--- config.mk ---
export PLATFORM = ihp-sg13g2
export DESIGN_NAME = seg_scan_ctrl
export DESIGN_NICKNAME = d
export VERILOG_FILES = /design/src/rtl/seg_pkg.sv /design/src/rtl/bin2bcd_seq.sv /design/src/rtl/seg_scan_ctrl.sv
export SDC_FILE = /design/constraint.sdc
export NUM_CORES = 1
export LEC_CHECK = 0
export BUFFER_PORTS_ARGS = -buffer_cell sg13g2_buf_2
export CAP_MARGIN = 20
export CORE_ASPECT_RATIO = 1.4
export CORE_MARGIN = 20
export CORE_UTILIZATION = 30
export CTS_BUF_LIST = sg13g2_buf_4
export DETAILED_ROUTE_END_ITERATION = 7
export GPL_TIMING_DRIVEN = 0
export PLACE_DENSITY = 0.54
export SYNTH_ARGS = -nofsm -noshare
export SYNTH_HDL_FRONTEND = slang
export SYNTH_HIERARCHICAL = 1
export SYNTH_SLANG_ARGS = --single-unit
export TNS_END_PERCENT = 1
--- constraint.sdc ---
create_clock -name CLK -period 3.7 [get_ports CLK]
set_input_delay 1.11 -clock CLK [delete_from_list [all_inputs] [get_ports CLK]]
set_output_delay 1.11 -clock CLK [all_outputs]
set_load 0.005 [all_outputs]
--- src/rtl/seg_pkg.sv ---
// Shared types and helpers for the 7-segment scan controller.
// Holds the binary-to-BCD converter state enum, BCD/PWM widths and the
// digit-to-segment encoder ({A,B,C,D,E,F,G}, active-high).
package seg_pkg;

   localparam int unsigned BCD_DIGIT_W = 4;
   localparam int unsigned PWM_W       = 4;
   localparam int unsigned SEG_W       = 7;

   typedef enum logic [1:0] {
      S_IDLE = 2'd0,
      S_CONV = 2'd1,
      S_DONE = 2'd2
   } conv_state_e;

   localparam logic [SEG_W-1:0] SEG_BLANK = 7'b0000000;

   // Decimal digit to segment pattern; non-decimal codes light nothing.
   function automatic logic [SEG_W-1:0] seg_encode(input logic [BCD_DIGIT_W-1:0] d);
      logic [SEG_W-1:0] s;
      case (d)
         4'd0:    s = 7'b1111110;
         4'd1:    s = 7'b0110000;
         4'd2:    s = 7'b1101101;
         4'd3:    s = 7'b1111001;
         4'd4:    s = 7'b0110011;
         4'd5:    s = 7'b1011011;
         4'd6:    s = 7'b1011111;
         4'd7:    s = 7'b1110010;
         4'd8:    s = 7'b1111111;
         4'd9:    s = 7'b1111011;
         default: s = SEG_BLANK;
      endcase
      return s;
   endfunction

endpackage

--- src/rtl/bin2bcd_seq.sv ---
// Sequential double-dabble binary-to-BCD converter, one input bit per clock.
//   CLK, RST_N : clock, async active-low reset
//   value      : binary input, sampled when start is seen in IDLE
//   start      : request a conversion of value
//   busy       : high from the capture edge until the converter is back in IDLE
//   done       : one-cycle pulse after DONE; bcd/ovf are valid and stable then
//   bcd        : DIGITS packed BCD digits, digit 0 in bits [3:0]
//   ovf        : value needed more than DIGITS decimal digits
module bin2bcd_seq
   import seg_pkg::*;
#(
   parameter int unsigned BIN_W  = 32,
   parameter int unsigned DIGITS = 8
) (
   input  logic                            CLK,
   input  logic                            RST_N,
   input  logic [BIN_W-1:0]                value,
   input  logic                            start,
   output logic                            busy,
   output logic                            done,
   output logic [BCD_DIGIT_W*DIGITS-1:0]   bcd,
   output logic                            ovf
);

   localparam int unsigned BCD_W = BCD_DIGIT_W * DIGITS;
   localparam int unsigned CNT_W = $clog2(BIN_W + 1);

   conv_state_e      state_q,   state_d;
   logic [BIN_W-1:0] shreg_q,   shreg_d;
   logic [BCD_W-1:0] work_q,    work_d;
   logic             ovf_tmp_q, ovf_tmp_d;
   logic [CNT_W-1:0] cnt_q,     cnt_d;
   logic             busy_q,    busy_d;
   logic             done_q,    done_d;
   logic [BCD_W-1:0] adj_c;

   // +3 correction on every digit >= 5 ahead of the shift
   always_comb begin : add3
      adj_c = '0;
      for (int i = 0; i < int'(DIGITS); i++) begin
         if (work_q[4*i +: 4] >= 4'd5) adj_c[4*i +: 4] = work_q[4*i +: 4] + 4'd3;
         else                          adj_c[4*i +: 4] = work_q[4*i +: 4];
      end
   end

   // Converter next state
   always_comb begin : next_c
      state_d   = state_q;
      shreg_d   = shreg_q;
      work_d    = work_q;
      ovf_tmp_d = ovf_tmp_q;
      cnt_d     = cnt_q;
      done_d    = 1'b0;
      case (state_q)
         S_IDLE: begin
            if (start) begin
               shreg_d   = value;
               work_d    = '0;
               ovf_tmp_d = 1'b0;
               cnt_d     = '0;
               state_d   = S_CONV;
            end
         end
         S_CONV: begin
            work_d  = {adj_c[BCD_W-2:0], shreg_q[BIN_W-1]};
            shreg_d = {shreg_q[BIN_W-2:0], 1'b0};
            // A carry out of the top digit means the value does not fit
            if (adj_c[BCD_W-1]) ovf_tmp_d = 1'b1;
            cnt_d = cnt_q + CNT_W'(1);
            if (cnt_q == CNT_W'(BIN_W - 1)) state_d = S_DONE;
         end
         S_DONE: begin
            done_d  = 1'b1;
            state_d = S_IDLE;
         end
         default: state_d = S_IDLE;
      endcase
      busy_d = (state_d != S_IDLE);
   end

   always_ff @(posedge CLK or negedge RST_N) begin : regs
      if (!RST_N) begin
         state_q   <= S_IDLE;
         shreg_q   <= '0;
         work_q    <= '0;
         ovf_tmp_q <= 1'b0;
         cnt_q     <= '0;
         busy_q    <= 1'b0;
         done_q    <= 1'b0;
      end else begin
         state_q   <= state_d;
         shreg_q   <= shreg_d;
         work_q    <= work_d;
         ovf_tmp_q <= ovf_tmp_d;
         cnt_q     <= cnt_d;
         busy_q    <= busy_d;
         done_q    <= done_d;
      end
   end

   assign busy = busy_q;
   assign done = done_q;
   assign bcd  = work_q;
   assign ovf  = ovf_tmp_q;

endmodule

--- src/rtl/seg_scan_ctrl.sv ---
// Multiplexed 7-segment display controller for an unsigned binary value.
//   CLK, RST_N   : clock, async active-low reset
//   BINARY_SCORE : value to show; a change triggers a fresh BCD conversion
//   BLANK_EN     : suppress leading zeros (digit 0 always lit)
//   BRIGHT       : PWM duty 0..15 within each digit slot, 15 = full
//   Com          : active-low digit enables, digit 0 on the top bit
//   SEG          : {A..G} active-high segments for the enabled digit
//   BUSY         : conversion in flight (capture through display update)
//   OVF          : value did not fit; all digits forced to 9
module seg_scan_ctrl
   import seg_pkg::*;
#(
   parameter int unsigned DIGITS     = 8,
   parameter int unsigned BIN_W      = 32,
   parameter int unsigned SCAN_SHIFT = 10
) (
   input  logic              CLK,
   input  logic              RST_N,
   input  logic [BIN_W-1:0]  BINARY_SCORE,
   input  logic              BLANK_EN,
   input  logic [3:0]        BRIGHT,
   output logic [DIGITS-1:0] Com,
   output logic [6:0]        SEG,
   output logic              BUSY,
   output logic              OVF
);

   localparam int unsigned BCD_W = BCD_DIGIT_W * DIGITS;
   localparam int unsigned IDX_W = $clog2(DIGITS);

   logic [BIN_W-1:0]      last_q, last_d;
   logic [BCD_W-1:0]      disp_q, disp_d;
   logic                  ovf_q,  ovf_d;
   logic                  busy_q, busy_d;
   logic [SCAN_SHIFT-1:0] slot_q, slot_d;
   logic [IDX_W-1:0]      idx_q,  idx_d;
   logic [DIGITS-1:0]     com_q,  com_d;
   logic [SEG_W-1:0]      seg_q,  seg_d;

   logic                  start_c;
   logic                  conv_busy;
   logic                  conv_done;
   logic [BCD_W-1:0]      conv_bcd;
   logic                  conv_ovf;
   logic [3:0]            digit_c;
   logic                  blank_c;
   logic                  hi_zero_c;
   logic                  pwm_off_c;

   // New conversion only when fully idle, so only the latest value is taken
   assign start_c = (BINARY_SCORE != last_q) && !busy_q && !conv_busy;

   bin2bcd_seq #(
      .BIN_W  (BIN_W),
      .DIGITS (DIGITS)
   ) u_conv (
      .CLK   (CLK),
      .RST_N (RST_N),
      .value (BINARY_SCORE),
      .start (start_c),
      .busy  (conv_busy),
      .done  (conv_done),
      .bcd   (conv_bcd),
      .ovf   (conv_ovf)
   );

   // Capture tracking and atomic display/OVF update
   always_comb begin : conv_next
      last_d = last_q;
      disp_d = disp_q;
      ovf_d  = ovf_q;
      busy_d = busy_q;
      if (start_c) begin
         last_d = BINARY_SCORE;
         busy_d = 1'b1;
      end else if (conv_done) begin
         disp_d = conv_bcd;
         ovf_d  = conv_ovf;
         busy_d = 1'b0;
      end
   end

   // Slot counter and digit index; index wraps at DIGITS-1
   always_comb begin : scan_next
      slot_d = slot_q + SCAN_SHIFT'(1);
      idx_d  = idx_q;
      if (slot_q == '1) begin
         if (idx_q == IDX_W'(DIGITS - 1)) idx_d = '0;
         else                             idx_d = idx_q + IDX_W'(1);
      end
   end

   // Active digit value and leading-zero blanking, scanning from the top digit
   always_comb begin : digit_sel
      digit_c   = 4'd0;
      blank_c   = 1'b0;
      hi_zero_c = 1'b1;
      for (int i = int'(DIGITS) - 1; i >= 0; i--) begin
         hi_zero_c = hi_zero_c && (disp_q[4*i +: 4] == 4'd0);
         if (idx_q == IDX_W'(i)) begin
            digit_c = disp_q[4*i +: 4];
            blank_c = BLANK_EN && !ovf_q && (i != 0) && hi_zero_c;
         end
      end
   end

   assign pwm_off_c = (slot_q[SCAN_SHIFT-1 -: PWM_W] > BRIGHT);

   // Com and SEG registered together from the same slot/index
   always_comb begin : drive_next
      com_d = '1;
      for (int i = 0; i < int'(DIGITS); i++) begin
         com_d[int'(DIGITS) - 1 - i] = !((idx_q == IDX_W'(i)) && !pwm_off_c);
      end
      if (blank_c)    seg_d = SEG_BLANK;
      else if (ovf_q) seg_d = seg_encode(4'd9);
      else            seg_d = seg_encode(digit_c);
   end

   always_ff @(posedge CLK or negedge RST_N) begin : regs
      if (!RST_N) begin
         last_q <= '0;
         disp_q <= '0;
         ovf_q  <= 1'b0;
         busy_q <= 1'b0;
         slot_q <= '0;
         idx_q  <= '0;
         com_q  <= '1;
         seg_q  <= '0;
      end else begin
         last_q <= last_d;
         disp_q <= disp_d;
         ovf_q  <= ovf_d;
         busy_q <= busy_d;
         slot_q <= slot_d;
         idx_q  <= idx_d;
         com_q  <= com_d;
         seg_q  <= seg_d;
      end
   end

   assign Com  = com_q;
   assign SEG  = seg_q;
   assign BUSY = busy_q;
   assign OVF  = ovf_q;

endmodule

=== After elaboration in Yosys (flattened, before gate mapping) ===
Memory sizes are Yosys's and may differ from the RTL's.
Cells that the tools add are included.

* Bits in registers: 169
* ROM bits: 112
* Memories: 1
* Output and inout port bits: 17
* Logic and storage cells: 144
* Bits of input ports: 39

{| class="wikitable"
|+ Memories
! name !! depth !! bits a word !! read ports !! clocked after memory_dff !! wr ports !! line !! source
|-
| (no name shown) || 16 || 7 || 1 || 0 || 0 || seg_pkg.sv:21 || <nowiki>case (d)</nowiki>
|}

* Bitwise gates (word level): 1
* Multiplexer cells: 42
* $add $sub $neg: 11
* Reductions and logical operators: 51
* Magnitude comparators: 9
* Equal/unequal tests: 14

{| class="wikitable"
|+ Operators with widths
! kind !! count
|-
| $pmux W32 S2 || 2
|-
| $mux W32 || 2
|-
| $mux W4 || 16
|-
| $add A4 B2 Y4 const B || 8
|-
| $ge A4 B3 Y1 const B || 8
|-
| $ne A32 B32 Y1 || 1
|-
| $logic_not A4 Y1 || 7
|-
| $logic_and A1 B1 Y1 || 24
|-
| $mux W7 || 2
|-
| $mux W1 || 13
|-
| $eq A3 B3 Y1 const B || 4
|-
| $logic_not A1 Y1 || 12
|-
| $pmux W6 S2 || 1
|-
| $add A10 B1 Y10 const B || 1
|-
| $eq A10 B10 Y1 const B || 1
|-
| $add A6 B1 Y6 const B || 1
|-
| $eq A3 B2 Y1 const B || 2
|-
| $eq A6 B5 Y1 const B || 1
|-
| $mux W6 || 1
|-
| $reduce_bool A2 Y1 || 3
|-
| $gt A4 B4 Y1 || 1
|-
| $mux W2 || 2
|-
| $pmux W2 S2 || 1
|-
| $reduce_and A2 Y1 || 2
|-
| other kinds (12) || 12
|}

=== Longest topological paths before layout ===
Gate-level depths: netlist of the first run.

* Depth in word-level cells: 12
* Depth in mapped cells: 12
* Depth with buffers taken out: 8

=== Modules after synthesis ===
The synthesis of the first run kept the hierarchy.

{| class="wikitable"
|+ By module, submodules not included
! module !! area an instance (um2) !! seq. area each (um2) !! times used !! cells each
|-
| seg_scan_ctrl || 8188.3 || 4604.9 || 1 || 351
|-
| bin2bcd_seq || 6869.1 || 3674.2 || 1 || 363
|}

=== Least setup slack after synthesis of the first run ===
Ideal clock, no wire load.

* Path kind: input port to flip-flop
* From: in BINARY_SCORE[14]
* To: reg u_conv.cnt_q[5]
* Stages on the path: 12
* Arrival time: 2388 ps
* Required time: 3573 ps
* Buffers on the path: 4
* Slack: 1185 ps
* Setup time: 127 ps
* Cell sequence: xnor2_1 nand4_1 nor4_2 a21oi_2 buf_8 buf_2 nor2b_1 buf_4 nor2_2 buf_8 a22oi_1 o21ai_1

* Word-level cells in the longest chain between the ends: 5

{| class="wikitable"
|+ RTL lines
! element !! line !! source
|-
| start, declared || seg_scan_ctrl.sv:19 || <nowiki>input logic [BIN_W-1:0] BINARY_SCORE,</nowiki>
|-
| $ne A32 B32 Y1 || seg_scan_ctrl.sv:51 || <nowiki>assign start_c = (BINARY_SCORE != last_q) && !busy_q && !conv_busy;</nowiki>
|-
| $logic_and A1 B1 Y1 (2 in a row) || seg_scan_ctrl.sv:51 ||
|-
| $ne A2 B2 Y1 (no source line) || - ||
|-
| $reduce_and A2 Y1 (no source line) || - ||
|-
| end signal, assigned || bin2bcd_seq.sv:95 || <nowiki>cnt_q <= cnt_d;</nowiki>
|-
| end, declared || bin2bcd_seq.sv:32 || <nowiki>logic [CNT_W-1:0] cnt_q, cnt_d;</nowiki>
|}

Every way passes these cells.
A chain may end at the register's enable or synchronous reset.

=== Worst setup path in the final report of the first run ===
* From: in BINARY_SCORE[4]
* To: reg u_conv.work_q[13], in the netlist u_conv/bcd[13]

* Word-level cells in the longest chain between the ends: 5

{| class="wikitable"
|+ RTL lines
! element !! line !! source
|-
| $ne A32 B32 Y1 || seg_scan_ctrl.sv:51 ||
|-
| $logic_and A1 B1 Y1 (2 in a row) || seg_scan_ctrl.sv:51 ||
|-
| $ne A2 B2 Y1 (no source line) || - ||
|-
| $reduce_and A2 Y1 (no source line) || - ||
|-
| end signal, assigned || bin2bcd_seq.sv:93 || <nowiki>work_q <= work_d;</nowiki>
|-
| end, declared || bin2bcd_seq.sv:30 || <nowiki>logic [BCD_W-1:0] work_q, work_d;</nowiki>
|}

Every way passes these cells.

==> impl_metrics.toml, run 1 <==
[run_status]
status = "finished, violations left"
violations = "max-fanout violations"

[timing]
hold_viol_final = 0
setup-tns-final_ns = 0
finalClockSkew_ns = 0.01252
rsz0062_at_grt = "false"
post-route-period-util_pct = 83.22
max_freq_mhz = 324.8
slew_headroom_pct = 85.09
fin_crit_ns = 3.079
drv_slew = 0
setup_viol = 0
worst_slew_pin_slew_ns = 0.3737
drv_fanout = 1

[die]
rows = 69
io_pins = 56
tapCellCount = 0
start_util_pct = 30.53
die_x_um = 229.3
coreArea_mm2 = 0.04933
fp.dieH_um = 305.1
dieArea_mm2 = 0.06997

[yosys]
syn_area_mm2 = 0.01506
ys_seq_elements = 169
yosysWarnings = 4
synth_cell_types = 35
seq_area_frac_synth_pct = 54.98
synth_cells = 714
synth_top_area_cell = "dfrbpq_1"
synthFlopType = "dfrbpq_1"
synth_nets = 753
synth.mux.area_fraction_pct = 17.30
synth_area_leaders = "dfrbpq_1 (55%), mux2_1 (16%), xnor2_1 (4.6%)"
synth_area_per_cell_um2 = 21.09
synth_comb_area_leader = "multiplexers"
yosysTopAreaCellShare_pct = 54.98
synth_compound_gate_area_share_pct = 5.975
synthSimpleGateAreaFrac_pct = 11.75
synth_xor_xnor_area_share_pct = 5.206

[pwr]
cellPowerDensity_mw_per_mm2 = 275.9
p_leak_nw = 2123
vdd.ir_drop.worst_uv = 2341

[critical_path]
worst_ep_required_time_ns = 3.97
reg2regPathDepth = 14
path_depth = 15
crit_fanout = 8
crit_start = "BINARY_SCORE[4]"
critPathLaunchType = "input port"
end_kind = "flop"
critical_path_class = "in2reg"
worst_path_dominant_cell_family = "buffers and inverters"
path_cells = "buf_2, xnor2_1, nand4_1, nor4_2, a21oi_2, buf_8, buf_2, buf_1, nor2b_1, buf_4, nor2_2, buf_8, buf_1, o21ai_1, nand2b_1"
cp.arrival_ns = 3.35
cp_num_buf_inv = 7
max_stage_delay_ns = 0.27
worst_path_max_delay_cell = "nand4_1"
worstReg2RegStart = "last_q[4]"
r2r_slack_ns = 1.23

[route]
dr.pass1.iters = 4
dr_total_vias = 5763
vias_per_cell = 6.505
wl_per_cell_um = 32.40
drt-total-wl_um = 28710
drc = 0
drt.antenna.violating_nets = 0
drtIter0Drc = 338

[cts]
htree_levels = 5
numCtsBuffers = 49
cts-hold-fix-buffers = 0
clk_latency_ns = 0.40
cts_root_buf = "buf_4"
cts_tree = "done"
clk_pin_slew_ns = 0.04
cts-resized-gates = 0
cts.sink_count = 169
cts_setup_buffers = 0
cts.path.max_buffers = 3

[global_routing]
grt_remaining_overflow = 0
grt_pass1_vias = 6126
grt_max_degree = 17
grt_pass1_wl_um = 44060
antenna_found_initial = 0
grt_use_total_pct = 5.537

[final_layout]
n_antenna_cell = 0
layout_commonest_cell = "dfrbpq_1"
fin_nets = 918
layout_common_cells = "dfrbpq_1 (169), mux2_1 (131), buf_2 (70)"
drive_gt1_share_pct = 16.03
instances_no_fill = 886
syn2layout_area_growth_pct = 11.21

[hold_path]
hp-class = "reg2reg"
worstHoldStart = "slot_q[5]"
min_delay_path_depth = 1

[placement]
port_buffers = 55
post-place-cells = 828
gp_congestion = 0.4531
dp.final_hpwl_um = 21880

[run]
max_cap_violations = 0
-- cells in the mapped netlist (all sizes together) (6+ instances only) --
| cell type | instances |
|---|---|
| xor2 | 6 |
| nor2b | 9 |
| a22oi | 6 |
| buf | 37 |
| a21oi | 17 |
| nor3 | 20 |
| nor4 | 9 |
| and2 | 10 |
| or2 | 10 |
| nand3 | 18 |
| nand2b | 26 |
| nand4 | 11 |
| mux2 | 131 |
| xnor2 | 48 |
| inv | 26 |
| mux4 | 6 |
| a21o | 10 |
| nand2 | 42 |
| o21ai | 54 |
| dfrbpq | 169 |
| nor2 | 38 |
-- cell type report --
type	count	area (um^2)
fill	3149	32580
sequential	169	8279
multi-input combinational	482	6058
timing repair buffer	114	927.2
clock buffer	49	711.2
buffer	37	577.0
inverter	26	143.3
clock inverter	9	48.99
-- sequential cells by signal, summed over array words and instances (netlist names), 6 cells and up --
signal / count
Com: 8
SEG: 7
disp_q: 32
last_q: 32
slot_q: 10
u_conv/bcd: 32
u_conv/cnt_q: 6
u_conv/shreg_q: 32
-- where the power goes --
| group | internal [mW] | switching [mW] |
|---|---|---|
| combinational | 0.339 | 0.263 |
| sequential | 2.87 | 0.196 |
| clock | 0.492 | 0.457 |
-- layer usage --
layer,global-route usage [%],wire length (um)
Metal2,13.88,15550
Metal3,8.384,12160
Metal4,0.4370,1005
Metal5,0,0
-- metrics by stage --
stage / hold slack [ns] / utilization (%) / power (mW) / setup slack (ns) / instance area [um^2]
detailed placement: 0.2727 / 32.41 / 3.696 / 0.1724 / 15980
CTS: 0.2863 / 33.95 / 4.638 / 0.5887 / 16750
global placement: 0.2691 / 31.54 / 3.685 / 0.1800 / 15560
global route: 0.3133 / 33.95 / 4.815 / 0.5136 / 16750
floorplan: 0.2590 / - / 3.481 / 1.185 / 15060
finish: 0.2858 / 33.95 / 4.620 / 0.6208 / 16750
-- path summary, 6_finish.rpt --
kind / endpoint
worst min register to register: slot_q[5]
worst min-delay path: slot_q[5]
worst max-delay path: u_conv/bcd[13]
worst max register to register: u_conv/bcd[13]
min in group asynchronous: u_conv/shreg_q[5]
max in group asynchronous: u_conv/bcd[18]
-- cell families (layout without fill, tap and decap cells) --
group / count (synthesis) / after routing
compound gates: 91 / 91
xor+xnor: 54 / 54
buf+inv: 63 / 235
flops: 169 / 169
mux: 137 / 137
simple gates: 200 / 200
(Power assumes the default switching activity.)
==> run 2, diff against run 1 <==
--- a/config.mk
+++ b/config.mk
@@ -13,7 +13,7 @@
 export CTS_BUF_LIST = sg13g2_buf_4
 export DETAILED_ROUTE_END_ITERATION = 7
 export GPL_TIMING_DRIVEN = 0
-export PLACE_DENSITY = 0.54
+export PLACE_DENSITY = 0.56
 export SYNTH_ARGS = -nofsm -noshare
 export SYNTH_HDL_FRONTEND = slang
 export SYNTH_HIERARCHICAL = 1
==> constraint.sdc (replaced) <==
create_clock -name CLK -period 2.6 [get_ports CLK]
set_input_delay 0.78 -clock CLK [delete_from_list [all_inputs] [get_ports CLK]]
set_output_delay 0.78 -clock CLK [all_outputs]
set_load 0.005 [all_outputs]
==> run 2 against run 1 <==
Against the previous run:
- clock power up 42%
- first-iteration DRC count down 20%
- combinational power up 44%
- the run still ends with max-fanout violations unresolved
- cell count up 0.34%
- critical endpoint is now u_conv/shreg_q[17]
- register-to-register slack worse by 0.83 ns
- critical path type unchanged
- worst hold slack better by 0.0020 ns
==> impl_metrics.toml, run 2 (synthesis gave the netlist of run 1 again) <==
[pwr]
clkPwrFrac_pct = 20.5
intPower_mw = 5.271
switching_power_mw = 1.305
power_mw = 6.578
p_leak_nw = 2120
vdd.ir_drop.worst_uv = 4608
cellPowerDensity_mw_per_mm2 = 391.8
seq_power_share_pct = 66.3
swShare_pct = 19.84
pwr-share-comb_pct = 13.2

[hold_path]
hp-class = "reg2reg"
min_delay_path_depth = 1

[final_layout]
layout_common_cells = "dfrbpq_1 (169), mux2_1 (131), buf_2 (75)"
layout_commonest_cell = "dfrbpq_1"
syn2layout_area_growth_pct = 11.52
n_antenna_cell = 0
instances_no_fill = 889
fin_nets = 921
drive_gt1_share_pct = 16.65

[die]
fp.dieH_um = 305.1
start_util_pct = 30.53
tapCellCount = 0
io_pins = 56
die_x_um = 229.3
rows = 69
coreArea_mm2 = 0.04933
dieArea_mm2 = 0.06997

[placement]
dp.final_hpwl_um = 21510
port_buffers = 55
dpl_worst_slack_ns = -0.5603
post-place-cells = 829
gp_congestion = 0.4531

[timing]
fin_hold_ws_ns = 0.2878
max_freq_mhz = 404.0
setup-tns-final_ns = 0
drv_slew = 0
worst_slew_pin_slew_ns = 0.3317
finalClockSkew_ns = 0.01169
drv_fanout = 1
rsz0062_at_grt = "false"
post-route-period-util_pct = 95.21
setup_viol = 0
hold_viol_final = 0
slew_headroom_pct = 86.77
fin_crit_ns = 2.475
fin_ws_ns = 0.1245

[route]
drt-total-wl_um = 28320
wl_metal3_um = 11900
dr.pass1.iters = 4
drtIter0Drc = 270
dr_wl_metal4_um = 556
wl_per_cell_um = 31.85
drc = 0
drt.antenna.violating_nets = 0
drt-metal2-wl_um = 15870
vias_per_cell = 6.532
dr_total_vias = 5807

[cts]
cts.path.max_buffers = 3
cts_tree = "done"
cts_root_buf = "buf_4"
htree_levels = 5
cts.sink_count = 169
clk_latency_ns = 0.40
numCtsBuffers = 49
clk_pin_slew_ns = 0.04

[critical_path]
reg2regPathDepth = 13
path_cells = "buf_2, xnor2_1, nand4_1, nor4_2, a21oi_2, buf_8, buf_2, buf_2, nor2b_1, buf_4, buf_8, buf_1, mux2_1, mux2_1"
critical_path_class = "in2reg"
cpMostUsedCell = "buf_2"
cp.arrival_ns = 2.75
r2r_slack_ns = 0.40
worst_ep_required_time_ns = 2.87
end_kind = "flop"
worst_path_max_delay_cell = "nand4_1"
crit_fanout = 8
critPathLaunchType = "input port"
max_stage_delay_ns = 0.24

[run_status]
status = "finished, violations left"
violations = "max-fanout violations"

[global_routing]
grt_use_total_pct = 5.473
grt_pass1_vias = 6081
grt_pass1_wl_um = 43390
antenna_found_initial = 0
grt_max_degree = 17
grt_remaining_overflow = 0

[run]
max_cap_violations = 0
==> run 2: cell types whose count changed in the layout (fill, tap and decap cells not counted), sizes merged <==
cell and change:
buf +3
==> run 2: stage by stage <==
stage	cell area (um^2)	utilization, %
4_1_cts	16790	34.04
5_1_grt	16790	34.04
2_1_floorplan	15060	-
6_report	16790	34.04
3_5_place_dp	15990	32.42
3_3_place_gp	15560	31.54
==> run 2: worst paths after layout <==
check	from	endpoint
max in group asynchronous	RST_N	disp_q[2]
worst min register to register	slot_q[3]	slot_q[3]
worst max register to register	last_q[4]	u_conv/shreg_q[17]
worst max-delay path	BINARY_SCORE[4]	u_conv/shreg_q[17]
worst min-delay path	slot_q[3]	slot_q[3]
min in group asynchronous	RST_N	u_conv/bcd[23]
==> run 2: critical path: cells and delay by family <==
family                 cells  cell delay [ns]
AO/OA/AOI/OAI              1             0.10
AND/OR/NAND/NOR            3             0.54
multiplexers               2             0.29
XOR/XNOR                   1             0.15
buffers and inverters      7             0.87
==> run 2: repair_timing <==
| action | 4_1_cts | 5_1_grt |
|---|---|---|
| pin swaps | 2 | 1 |
| hold buffers | 0 | 0 |
| gates resized for setup | 3 | 2 |
| setup endpoints to repair | 31 | 14 |
| setup buffers | 2 | 0 |
==> run 2: routing by layer <==
layer | share of wire [%] | global-route usage, %
Metal2 | 56 | 14.30
Metal3 | 42 | 8.176
Metal4 | 2.0 | 0
Metal5 | 0 | 0
==> run 2: cell type report <==
type / instances / area (um^2)
clock inverter: 9 / 48.99
fill: 3151 / 32530
multi-input combinational: 482 / 6058
timing repair buffer: 117 / 974.3
sequential: 169 / 8279
buffer: 37 / 577.0
inverter: 26 / 143.3
clock buffer: 49 / 711.2
==> run 2: power groups by stage <==
stage / logic, mW / clock network [mW] / registers, mW
3_3_place_gp: 0.812 / 0 / 4.42
2_1_floorplan: 0.656 / 0 / 4.30
5_1_grt: 0.960 / 1.49 / 4.41
3_5_place_dp: 0.854 / 0 / 4.41
6_report: 0.866 / 1.35 / 4.36
4_1_cts: 0.870 / 1.37 / 4.36
==> run 3, diff against run 2 <==
--- a/config.mk
+++ b/config.mk
@@ -13,7 +13,7 @@
 export CTS_BUF_LIST = sg13g2_buf_4
 export DETAILED_ROUTE_END_ITERATION = 7
 export GPL_TIMING_DRIVEN = 0
-export PLACE_DENSITY = 0.56
+export PLACE_DENSITY = 0.54
 export SYNTH_ARGS = -nofsm -noshare
 export SYNTH_HDL_FRONTEND = slang
 export SYNTH_HIERARCHICAL = 1
==> constraint.sdc (replaced) <==
create_clock -name CLK -period 2.7 [get_ports CLK]
set_input_delay 0.81 -clock CLK [delete_from_list [all_inputs] [get_ports CLK]]
set_output_delay 0.81 -clock CLK [all_outputs]
set_load 0.005 [all_outputs]
==> run 3 against run 2 <==
Against the previous run:
- the flow still finishes with violations (max-fanout violations)
- non-clock buffer count decreased by 3
- combinational power decreased by 4.4%
- routed wire length increased by 1.5%
- cell area decreased by 0.23%
- count of clock-buffer cells in the layout unchanged
- core utilization decreased by 0.077 points
- via count decreased by 0.64%
- clock skew increased by 0.0015 ns
- power decreased by 3.8%
- critical path type unchanged
==> impl_metrics.toml, run 3 (synthesis gave the netlist of run 1 again) <==
[run_status]
status = "finished, violations left"
violations = "max-fanout violations"

[critical_path]
path_cells = "buf_2, xnor2_1, nand4_1, nor4_2, a21oi_2, buf_8, buf_2, buf_2, nor2b_1, buf_4, nor2_2, buf_8, buf_2, o21ai_1, nand2b_1"
cp_num_buf_inv = 7
worst_path_max_delay_cell = "nand4_1"
cp.arrival_ns = 2.81
end_kind = "flop"
worst_path_dominant_cell_family = "buffers and inverters"
critical_path_class = "in2reg"
worst_ep_required_time_ns = 2.97
critPathLaunchType = "input port"
cpMostUsedCell = "buf_2"
max_stage_delay_ns = 0.23
crit_fanout = 8

[global_routing]
grt_remaining_overflow = 0
grt_use_total_pct = 5.541
grt_pass1_vias = 6119
antenna_found_initial = 0
grt_max_degree = 17
grt_pass1_wl_um = 44080

[cts]
cts_root_buf = "buf_4"
cts-hold-fix-buffers = 0
numCtsBuffers = 49
cts.path.max_buffers = 3
clk_latency_ns = 0.40
cts.sink_count = 169
clk_pin_slew_ns = 0.04
htree_levels = 5
cts_setup_buffers = 0
cts_tree = "done"

[pwr]
p_leak_nw = 2123
cellPowerDensity_mw_per_mm2 = 377.9
power_mw = 6.331
vdd.ir_drop.worst_uv = 3197

[route]
drc = 0
vias_per_cell = 6.512
drt-total-wl_um = 28750
drtIter0Drc = 326
drt.antenna.violating_nets = 0
dr.pass1.iters = 4
wl_per_cell_um = 32.44
dr_total_vias = 5770

[timing]
rsz0062_at_grt = "false"
post-route-period-util_pct = 93.81
slew_headroom_pct = 84.97
max_freq_mhz = 394.8
drv_slew = 0
hold_viol_final = 0
worst_slew_pin_slew_ns = 0.3768
fin_crit_ns = 2.533
setup_viol = 0
fin_ws_ns = 0.1671
setup-tns-final_ns = 0
drv_fanout = 1
finalClockSkew_ns = 0.01316

[die]
tapCellCount = 0
die_x_um = 229.3
dieArea_mm2 = 0.06997
coreArea_mm2 = 0.04933
start_util_pct = 30.53
rows = 69
io_pins = 56
fp.dieH_um = 305.1

[final_layout]
n_antenna_cell = 0
fin_nets = 918
fin_area_mm2 = 0.01675
syn2layout_area_growth_pct = 11.27
drive_gt1_share_pct = 16.59
layout_common_cells = "dfrbpq_1 (169), mux2_1 (131), buf_2 (75)"
layout_commonest_cell = "dfrbpq_1"

[placement]
dpl-instance-area_mm2 = 0.01598
dp.final_hpwl_um = 21880
gp_congestion = 0.4531
port_buffers = 55
dpl_worst_slack_ns = -0.5276

[run]
max_cap_violations = 0

[hold_path]
hp-class = "reg2reg"
[run 3: metal layers]
metal / vias up / track usage, % / wire length, um
Metal2: 2700 / 13.90 / 15590
Metal3: 107 / 8.384 / 12170
Metal4: 0 / 0.4431 / 979
Metal1: 2963 / - / -
Metal5: - / 0 / 0
[run 3: area by class of cell]
type	instances	area [um^2]
clock buffers	49	711.2
repair buffers	114	936.2
fillers	3148	32570
flip-flops and latches	169	8279
plain buffers	37	577.0
inverters	26	143.3
clock inverters	9	48.99
multi-input cells	482	6058
[run 3: timing repair]
item,4_1_cts,5_1_grt
endpoints found under the setup margin,31,14
gates resized for setup,4,1
pin swaps,2,4
[run 3: worst register-to-register path: cells and delay by family (launching register included)]
family / cells / stage delay (ns)
AO/OA/AOI/OAI: 2 / 0.20
XOR/XNOR: 1 / 0.15
buffers and inverters: 6 / 0.81
flip-flops: 1 / 0.20
AND/OR/NAND/NOR: 5 / 0.77
[run 3: worst paths after layout]
check / startpoint / end / slack [ns] / depth (start not counted)
min in group asynchronous: RST_N / u_conv/shreg_q[5] / 0.98 / 3
max in group asynchronous: RST_N / u_conv/bcd[18] / 0.98 / 6
worst max-delay path: BINARY_SCORE[4] / u_conv/bcd[13] / 0.17 / 15
worst min-delay path: slot_q[5] / slot_q[5] / 0.29 / 1
worst max register to register: last_q[4] / u_conv/bcd[13] / 0.46 / 14
worst min register to register: slot_q[5] / slot_q[5] / 0.29 / 1
[run 3: per-stage QoR]
stage	utilization, %	hold WS (ns)	cells
finish	33.97	0.2858	886
global route	33.97	0.3133	886
CTS	33.96	0.2863	886
detailed placement	32.41	0.2727	828
global placement	31.54	0.2691	769
floorplan	-	0.2590	714
[run 3: report_power, final]
part / switching (mW) / total [mW] / internal [mW]
registers: 0.269 / 4.20 / 3.93
clock network: 0.624 / 1.30 / 0.674
logic: 0.363 / 0.828 / 0.465
